`config.mk`:
```
export PLATFORM = asap7
export DESIGN_NAME = ehgu_fifo_rd_stage
export DESIGN_NICKNAME = d
export VERILOG_FILES = /design/src/rtl/ehgu_basic_pkg.sv /design/src/rtl/ehgu_fifo_rd_obuf.sv /design/src/rtl/ehgu_fifo_rd_stage.sv
export SDC_FILE = /design/constraint.sdc
export NUM_CORES = 1
export LEC_CHECK = 0
export ABC_AREA = 1
export ABC_CLOCK_PERIOD_IN_PS = 430
export BUFFER_PORTS_ARGS = -buffer_cell BUFx2_ASAP7_75t_R
export CAP_MARGIN = 20
export CORE_MARGIN = 1
export CORE_UTILIZATION = 57
export CORNER = WC
export CTS_CLUSTER_SIZE = 14
export DETAILED_ROUTE_END_ITERATION = 8
export PLACE_DENSITY = 0.91
export SETUP_SLACK_MARGIN = 10.0
export SLEW_MARGIN = 20
export SYNTH_ARGS = -nofsm -noshare
export SYNTH_HDL_FRONTEND = slang
export SYNTH_SLANG_ARGS = --single-unit
```
`constraint.sdc`:
```
# times in ps, capacitances in fF
create_clock -name clk -period 430 [get_ports clk]
set_clock_uncertainty 10 [all_clocks]
set_input_delay 21.5 -clock clk [delete_from_list [all_inputs] [get_ports clk]]
set_output_delay 21.5 -clock clk [all_outputs]
set_load 5 [all_outputs]
```
`src/rtl/ehgu_basic_pkg.sv`:
```
// rtl/ehgu_basic_pkg.sv - shared helpers for the ehgu FIFO blocks
package ehgu_basic_pkg;

    // Classification of one read-return cycle against the in-flight pipe tail.
    typedef enum logic [1:0] {
        RET_NONE        = 2'd0,
        RET_CAPTURE     = 2'd1,
        RET_UNSOLICITED = 2'd2,
        RET_MISSING     = 2'd3
    } ret_kind_e;

    function automatic int mod_inc(input int val, input int modulus);
        return (val >= modulus - 1) ? 0 : val + 1;
    endfunction

    function automatic int occ_width(input int depth);
        return $clog2(depth + 1);
    endfunction

    function automatic int ptr_width(input int depth);
        return (depth > 1) ? $clog2(depth) : 1;
    endfunction

endpackage

```
`src/rtl/ehgu_fifo_rd_obuf.sv`:
```
// rtl/ehgu_fifo_rd_obuf.sv - circular output buffer with push port and show-ahead pop port
module ehgu_fifo_rd_obuf
    import ehgu_basic_pkg::*;
#(
    parameter int WIDTH = 8,
    parameter int DEPTH = 4
) (
    input  logic                            clk,
    input  logic                            rstn,
    input  logic                            push_valid,
    input  logic [WIDTH-1:0]                push_data,
    output logic                            pop_valid,
    output logic [WIDTH-1:0]                pop_data,
    input  logic                            pop_ready,
    output logic [occ_width(DEPTH)-1:0]     occupancy
);

    localparam int PW = ptr_width(DEPTH);
    localparam int OW = occ_width(DEPTH);

    logic [WIDTH-1:0] mem_q [DEPTH];
    logic [PW-1:0]    wptr_q, wptr_d;
    logic [PW-1:0]    rptr_q, rptr_d;
    logic [OW-1:0]    occ_q, occ_d;
    logic             pop_fire;

    always_comb begin
        pop_fire = (occ_q != '0) && pop_ready;
        wptr_d   = wptr_q;
        rptr_d   = rptr_q;
        occ_d    = occ_q;
        if (push_valid) begin
            wptr_d = PW'(mod_inc(32'(wptr_q), DEPTH));
        end
        if (pop_fire) begin
            rptr_d = PW'(mod_inc(32'(rptr_q), DEPTH));
        end
        case ({push_valid, pop_fire})
            2'b10:   occ_d = occ_q + OW'(1);
            2'b01:   occ_d = occ_q - OW'(1);
            default: occ_d = occ_q;
        endcase
    end

    always_ff @(posedge clk) begin
        if (!rstn) begin
            wptr_q <= '0;
            rptr_q <= '0;
            occ_q  <= '0;
        end else begin
            wptr_q <= wptr_d;
            rptr_q <= rptr_d;
            occ_q  <= occ_d;
        end
    end

    // Storage needs no reset: nothing is visible until occupancy says so.
    always_ff @(posedge clk) begin
        if (push_valid) begin
            mem_q[wptr_q] <= push_data;
        end
    end

    assign pop_valid = (occ_q != '0);
    assign pop_data  = pop_valid ? mem_q[rptr_q] : '0;
    assign occupancy = occ_q;

endmodule

```
`src/rtl/ehgu_fifo_rd_stage.sv`:
```
// rtl/ehgu_fifo_rd_stage.sv - credit-based FIFO read drain stage with output buffer
module ehgu_fifo_rd_stage
    import ehgu_basic_pkg::*;
#(
    parameter int WIDTH      = 8,
    parameter int AWIDTH     = 8,
    parameter int RD_LAT     = 1,
    parameter int OBUF_DEPTH = 4
) (
    input  logic                               clk,
    input  logic                               rstn,
    input  logic [AWIDTH-1:0]                  avail_cnt,
    output logic                               rd_en,
    input  logic [WIDTH-1:0]                   rdata,
    input  logic                               rdata_valid,
    output logic [WIDTH-1:0]                   dout,
    output logic                               dout_valid,
    input  logic                               dout_ready,
    output logic [$clog2(OBUF_DEPTH+1)-1:0]    occupancy,
    output logic                               protocol_err
);

    if (RD_LAT < 1) begin : g_bad_lat
        $error("ehgu_fifo_rd_stage: RD_LAT must be >= 1");
    end
    if (OBUF_DEPTH < RD_LAT + 2) begin : g_bad_depth
        $error("ehgu_fifo_rd_stage: OBUF_DEPTH must be >= RD_LAT+2");
    end

    logic [RD_LAT-1:0] pipe_q, pipe_d;
    logic              pop_q, pop_d;
    logic              protocol_err_q, protocol_err_d;
    logic              tail;
    logic              push;
    ret_kind_e         ret_kind;
    int                inflight;
    int                credit;

    always_comb begin
        inflight = 0;
        for (int i = 0; i < RD_LAT; i++) begin
            inflight = inflight + int'(pipe_q[i]);
        end
        // A same-cycle output pop is deliberately not credited until it lands in occupancy.
        credit = OBUF_DEPTH - int'(occupancy) - inflight;
        // pop_q masks the stale avail_cnt that has not yet seen last cycle's pop.
        rd_en  = rstn && (avail_cnt > AWIDTH'(pop_q)) && (credit > 0);
        pop_d  = rd_en;

        pipe_d    = '0;
        pipe_d[0] = rd_en;
        for (int i = 1; i < RD_LAT; i++) begin
            pipe_d[i] = pipe_q[i-1];
        end
    end

    assign tail = pipe_q[RD_LAT-1];

    always_comb begin
        ret_kind = RET_NONE;
        case ({rdata_valid, tail})
            2'b11:   ret_kind = RET_CAPTURE;
            2'b10:   ret_kind = RET_UNSOLICITED;
            2'b01:   ret_kind = RET_MISSING;
            default: ret_kind = RET_NONE;
        endcase
        push           = (ret_kind == RET_CAPTURE);
        protocol_err_d = protocol_err_q
                         || (ret_kind == RET_UNSOLICITED)
                         || (ret_kind == RET_MISSING);
    end

    always_ff @(posedge clk) begin
        if (!rstn) begin
            pipe_q         <= '0;
            pop_q          <= 1'b0;
            protocol_err_q <= 1'b0;
        end else begin
            pipe_q         <= pipe_d;
            pop_q          <= pop_d;
            protocol_err_q <= protocol_err_d;
        end
    end

    assign protocol_err = protocol_err_q;

    ehgu_fifo_rd_obuf #(
        .WIDTH (WIDTH),
        .DEPTH (OBUF_DEPTH)
    ) u_obuf (
        .clk        (clk),
        .rstn       (rstn),
        .push_valid (push),
        .push_data  (rdata),
        .pop_valid  (dout_valid),
        .pop_data   (dout),
        .pop_ready  (dout_ready),
        .occupancy  (occupancy)
    );

endmodule
```
==> results of run 1 <==
cells in the final DEF (no fill, tap or decap):
cell type,count
BUFx2,69
AO21x1,65
DFFHQNx1,43
NOR2x1,34
AOI21x1,12
INVx1,9
OA21x2,7
NAND2x1,6
AND3x1,5
OAI21x1,4
NOR2x2,3
AND2x2,3
INVx3,2
OR3x1,2
NAND3x1,2
BUFx6f,2
INVx2,1
OR4x1,1
AND2x4,1
INVx4,1
OR2x6,1
AO21x2,1
OR2x2,1
XOR2x2,1
XNOR2x2,1
BUFx24,1
BUFx10,1
logic make-up after synthesis:
kind of cell	Yosys count
flops	43
buf+inv	23
xor+xnor	2
simple gates	59
compound gates	89
final timing paths:
path	startpoint	to	slack, ps	depth (start not counted)
max	register	dout[7]	24	5
max reg2reg	pop_q	u_obuf.mem_q[3][6]	47	6
min reg2reg	protocol_err	protocol_err	93	2
min	rdata[7]	u_obuf.mem_q[1][7]	8	4
report_power, final:
part           switching, uW  leakage, uW  total [uW]  internal [uW]
logic                    118        0.253         221            103
registers               25.2        0.132         182            157
clock network           30.4       0.0198        67.4           37.0
registers in the layout, summed over array words and instances, names as in the netlist, named ones only:
signal	flops
u_obuf.mem_q	32
pop_q	1
u_obuf.wptr_q	2
protocol_err	1
u_obuf.occupancy	3
u_obuf.rptr_q	2
critical path, stage by stage (launching register included):
cell,delay (ps)
DFFHQNx1,107
BUFx6f,47
AO21x1,35
AO21x1,36
AOI21x1,19
BUFx2,44
through the flow:
step / instance area (um2) / utilization, %
final: 35.0 / 73.8
after global placement: 31.8 / 67.0
after floorplan: 28.5 / -
after CTS: 34.7 / 73.2
after global routing: 35.0 / 73.8
after detailed placement: 31.8 / 67.0
area by class of cell:
type / count / area, um2
clock buffer: 8 / 1.08
sequential: 43 / 12.5
tap: 50 / 1.46
inverter: 13 / 0.685
multi-input combinational: 150 / 14.3
timing repair buffer: 65 / 4.88
fill: 241 / 12.4
per-layer routing:
metal | vias to the layer above | GRT usage, %
M7 | - | 0
M6 | 0 | 0
M5 | 0 | 2.98
M4 | 22 | 3.36
M3 | 115 | 15.7
M2 | 1098 | 18.0
M1 | 848 | -
what timing repair did:
| action | CTS | global route |
|---|---|---|
| hold buffers | 22 | 1 |
| hold endpoints to repair | 43 | 1 |
| resized for setup | 2 | 4 |
| setup buffers | 3 | 1 |
| pin swaps | 0 | 1 |
| setup endpoints to repair | 8 | 8 |
==> results.yml, run 1 <==
outcome:
  status: "completed"
clock_tree:
  clk_latency_ps: 82
  numCtsBuffers: 5
  cts_root_buffer: "BUFx2"
  clk_path_buf_depth: 2
  h-tree-depth: 2
  clock_sinks: 43
  cts.reportedPaths.clkPinSlew_ps: 62
  cts_tree: "built"
sta:
  tns_ps: 0
  rsz0062_at_grt: "no"
  fmax_mhz: 2460
  tightest_slew_ps: 116
  setup_viol: 0
  slew_headroom_pct: 63.6
  worst_slack_ps: 23.8
  hold_violations: 0
  period_needed_ps: 406
  finalMaxSlewViolations: 0
  period_share_pct: 94.5
  fin_hold_ws_ps: 7.83
route:
  routed.top_layer: "M5"
  first_pass_iters: 4
  ant_nets: 0
  wl_m2_um: 192
  drtIter0Drc: 30
  wl_per_cell_um: 1.55
  drt-total-wl_um: 511
  drc: 0
  wl_m4_um: 62
  wl_m3_um: 238
  vias_per_cell: 6.33
  vias: 2083
worst_setup_path:
  crit_arrival_ps: 375
  start_kind: "register"
  worst-setup-path-type: "reg2out"
  crit_path_max_fanout: 16
  crit_required_ps: 399
  end_kind: "output pin"
die:
  fp-row-count: 25
  dieArea_um2: 82.3
  die_h_um: 9.07
  ios: 34
  fp.dieW_um: 9.07
  initial_core_util_pct: 60.2
  coreArea_um2: 47.4
yosys:
  synth-compound-area-share_pct: 29.3
  synthDistinctLibCells: 27
  syn_area_um2: 28.5
  yosysWarnings: 1
  avgSynthCellArea_um2: 0.132
  synth_comb_area_leader: "compound AO/OA/AOI/OAI gates"
  synth_fp_nets: 236
  ys_seq_area_share_pct: 44.0
  async_flop_share_pct: 0
  synthTopCellsByCount: "65 x AO21x1, 43 x DFFHQNx1, 35 x NOR2x1"
  synthAdderAreaFrac_pct: 0
  synth.ff_latch_count: 43
  synth-simple-area-share_pct: 19.6
  ys.flop_type: "DFFHQNx1"
  yosys.area.top_type: "DFFHQNx1"
  synthTopCellsByArea: "DFFHQNx1 44%, AO21x1 20%, NOR2x1 11%"
  synth.top_cell.area_share_pct: 44.0
  synth.most_common_cell: "AO21x1"
  synth_cells: 216
  synthXorXnorAreaFrac_pct: 1.12
grt:
  grt_max_degree: 18
  grt_pass1_vias: 1977
  grtUsageTotal_pct: 8.21
  grt_overflow: 0
  grt_pass1_wl_um: 830
power_and_ir_drop:
  total_power_uw: 471
  p_leak_uw: 0.405
  peakVddDrop_mv: 2.54
  powerDensity_mw_per_mm2: 13500
place:
  hpwl_um: 333
  dp_slack_ps: 58.1
  gp_congestion: 0.512
  placed_cells: 294
  portBuffers: 33
final_layout:
  nets: 298
  layout-drive-gt1-share_pct: 34.4
  antenna_cells: 0
  final-instance-count-excl-fill: 329
  syn2layout_area_growth_pct: 22.7
min_path:
  hp-class: "in2reg"
run:
  cap_viol_max_count: 0
(Power assumes the default switching activity.)
==> run 2, diff against run 1 <==
--- a/config.mk
+++ b/config.mk
@@ -6,15 +6,16 @@
 export NUM_CORES = 1
 export LEC_CHECK = 0
 export ABC_AREA = 1
-export ABC_CLOCK_PERIOD_IN_PS = 430
+export ABC_CLOCK_PERIOD_IN_PS = 470
 export BUFFER_PORTS_ARGS = -buffer_cell BUFx2_ASAP7_75t_R
 export CAP_MARGIN = 20
 export CORE_MARGIN = 1
-export CORE_UTILIZATION = 57
+export CORE_UTILIZATION = 61
 export CORNER = WC
 export CTS_CLUSTER_SIZE = 14
 export DETAILED_ROUTE_END_ITERATION = 8
-export PLACE_DENSITY = 0.91
+export PLACE_DENSITY = 0.82
+export REMOVE_ABC_BUFFERS = 1
 export SETUP_SLACK_MARGIN = 10.0
 export SLEW_MARGIN = 20
 export SYNTH_ARGS = -nofsm -noshare
==> constraint.sdc (replaced) <==
# times in ps, capacitances in fF
create_clock -name clk -period 470 [get_ports clk]
set_clock_uncertainty 10 [all_clocks]
set_input_delay 23.5 -clock clk [delete_from_list [all_inputs] [get_ports clk]]
set_output_delay 23.5 -clock clk [all_outputs]
set_load 5 [all_outputs]
==> run 2 against run 1 <==
Wire length fell by 0.39%. Largest cell class unchanged. Largest power group unchanged. Power fell by 11%. Utilization rose by 1.5 points. Cell count fell by 0.61%. Hold slack got worse by 3.3 ps. Via count barely moved. Worst setup slack improved by 8.2 ps. Sequential cell count did not move. Sequential share of layout area rose by 0.38 points. Critical path depth did not move.
==> results.yml, run 2 (synthesis gave the netlist of run 1 again) <==
worst_setup_path:
  start_kind: "register"
  slowest_delay_ps: 101
  worst-setup-path-type: "reg2out"
  slowest_stage: "DFFHQNx1"
  crit_arrival_ps: 404
  crit_path_max_fanout: 16
  path_cells: "BUFx2 -> AO21x1 -> AO21x1 -> AOI21x1 -> BUFx2"
  critical_path.top_delay_family: "buffers and inverters"
  crit_required_ps: 437
  end_kind: "output pin"
  critPathBufInv: 2
sta:
  setup_viol: 0
  rsz0062_at_grt: "no"
  fmax_mhz: 2280
  tightest_slew_ps: 120
  slew_headroom_pct: 62.5
  period_share_pct: 93.2
  tns_ps: 0
  worst_slack_ps: 32.0
  period_needed_ps: 438
  hold_violations: 0
  finalMaxSlewViolations: 0
place:
  dp_slack_ps: 100
  gp_congestion: 0.497
  placed_cells: 293
  portBuffers: 33
  hpwl_um: 330
power_and_ir_drop:
  seqPwrFrac_pct: 40.3
  p_leak_uw: 0.397
  peakVddDrop_mv: 2.44
  p_clk_share_pct: 14.0
  p_sw_uw: 158
  p_int_uw: 258
  powerDensity_mw_per_mm2: 12100
  swShare_pct: 38.0
  pwr-share-comb_pct: 45.7
route:
  first_pass_iters: 4
  vias_per_cell: 6.38
  wl_m2_um: 200
  drc: 0
  drt-total-wl_um: 509
  wl_per_cell_um: 1.56
  wl_m4_um: 32
  drtIter0Drc: 27
  wl_m3_um: 249
  ant_nets: 0
  vias: 2085
clock_tree:
  clk_latency_ps: 84
  postCtsSetupBuffers: 0
  cts_root_buffer: "BUFx2"
  cts_tree: "built"
  clock_sinks: 43
  numCtsBuffers: 5
  h-tree-depth: 2
  cts.reportedPaths.clkPinSlew_ps: 74
  clk_path_buf_depth: 2
die:
  initial_core_util_pct: 62.1
  die_h_um: 8.84
  ios: 34
  dieArea_um2: 78.1
  fp.dieW_um: 8.84
  fp-row-count: 25
  coreArea_um2: 45.9
final_layout:
  final-instance-count-excl-fill: 327
  largest-register: "u_obuf.mem_q"
  syn2layout_area_growth_pct: 21.4
  largest_reg_flops: 32
  layout_common_cells: "67 x BUFx2, 65 x AO21x1, 43 x DFFHQNx1, 34 x NOR2x1, 12 x AOI21x1"
  mostFrequentLayoutCell: "BUFx2"
  layout-drive-gt1-share_pct: 33.9
  nets: 296
  fillCellCount: 250
  antenna_cells: 0
grt:
  grt_overflow: 0
  grt_pass1_wl_um: 818
  grt_pass1_vias: 1922
  grtUsageTotal_pct: 8.35
  grt_max_degree: 18
run:
  cap_viol_max_count: 0
min_path:
  hp-class: "in2reg"
outcome:
  status: "completed"
[run 2: changes by cell type in the layout (fill, tap and decap cells not counted), sizes merged]
cell / change
INV: +2
BUF: -4
[run 2: path summary, 6_finish.rpt]
| check | start | to | slack (ps) | depth (start not counted) |
|---|---|---|---|---|
| worst max register to register | pop_q | u_obuf.mem_q[3][6] | 88 | 7 |
| worst min-delay path | rdata[3] | u_obuf.mem_q[3][3] | 5 | 4 |
| worst min register to register | protocol_err | protocol_err | 90 | 2 |
| worst max-delay path | register | dout[5] | 32 | 5 |
[run 2: power groups by stage]
stage	combinational, uW	clock [uW]	sequential [uW]
final	191	58.6	168
after global routing	198	61.2	170
after CTS	190	58.7	168
after detailed placement	186	0	171
after global placement	185	0	171
after floorplan	149	0	172
[run 2: what timing repair did]
| item | 4_1_cts | 5_1_grt |
|---|---|---|
| endpoints found under the hold margin | 43 | 12 |
| hold buffers | 22 | 4 |
| gates resized for setup | 0 | 2 |
| setup endpoints to repair | 0 | 8 |
[run 2: per-layer routing]
layer  track usage [%]  vias up  share of wire, %
M6                   0        0                 0
M1                   -      844                 -
M7                   0        -                 0
M3                16.5       84                49
M2                17.5     1123                39
M5                4.24        0               5.1
M4                2.45       34               6.3
[run 2: area by class of cell]
| cell class | count | area, um2 | area share (%) |
|---|---|---|---|
| inverter | 13 | 0.671 | 1.94 |
| sequential | 43 | 12.5 | 36.2 |
| timing repair buffer | 63 | 4.61 | 13.3 |
| tap | 50 | 1.46 | 4.21 |
| clock inverter | 2 | 0.204 | 0.590 |
| multi-input combinational | 150 | 14.3 | 41.4 |
| clock buffer | 6 | 0.802 | 2.32 |
[run 2: stage by stage]
step / area [um2] / hold slack, ps / util (%) / total power (uW)
global placement: 31.6 / 58.8 / 68.9 / 356
detailed placement: 31.6 / 59.0 / 68.9 / 358
global route: 34.6 / 0.571 / 75.4 / 430
CTS: 34.2 / 1.09 / 74.6 / 416
finish: 34.6 / 4.56 / 75.4 / 417
floorplan: 27.5 / 14.0 / - / 321
[run 2: worst register-to-register path, stage by stage, from the launching register on]
cell      delay (ps)
DFFHQNx1         112
INVx3             22
AND2x4            39
INVx4             19
OR2x6             47
NOR2x2            59
NOR2x1            35
AO21x2            42
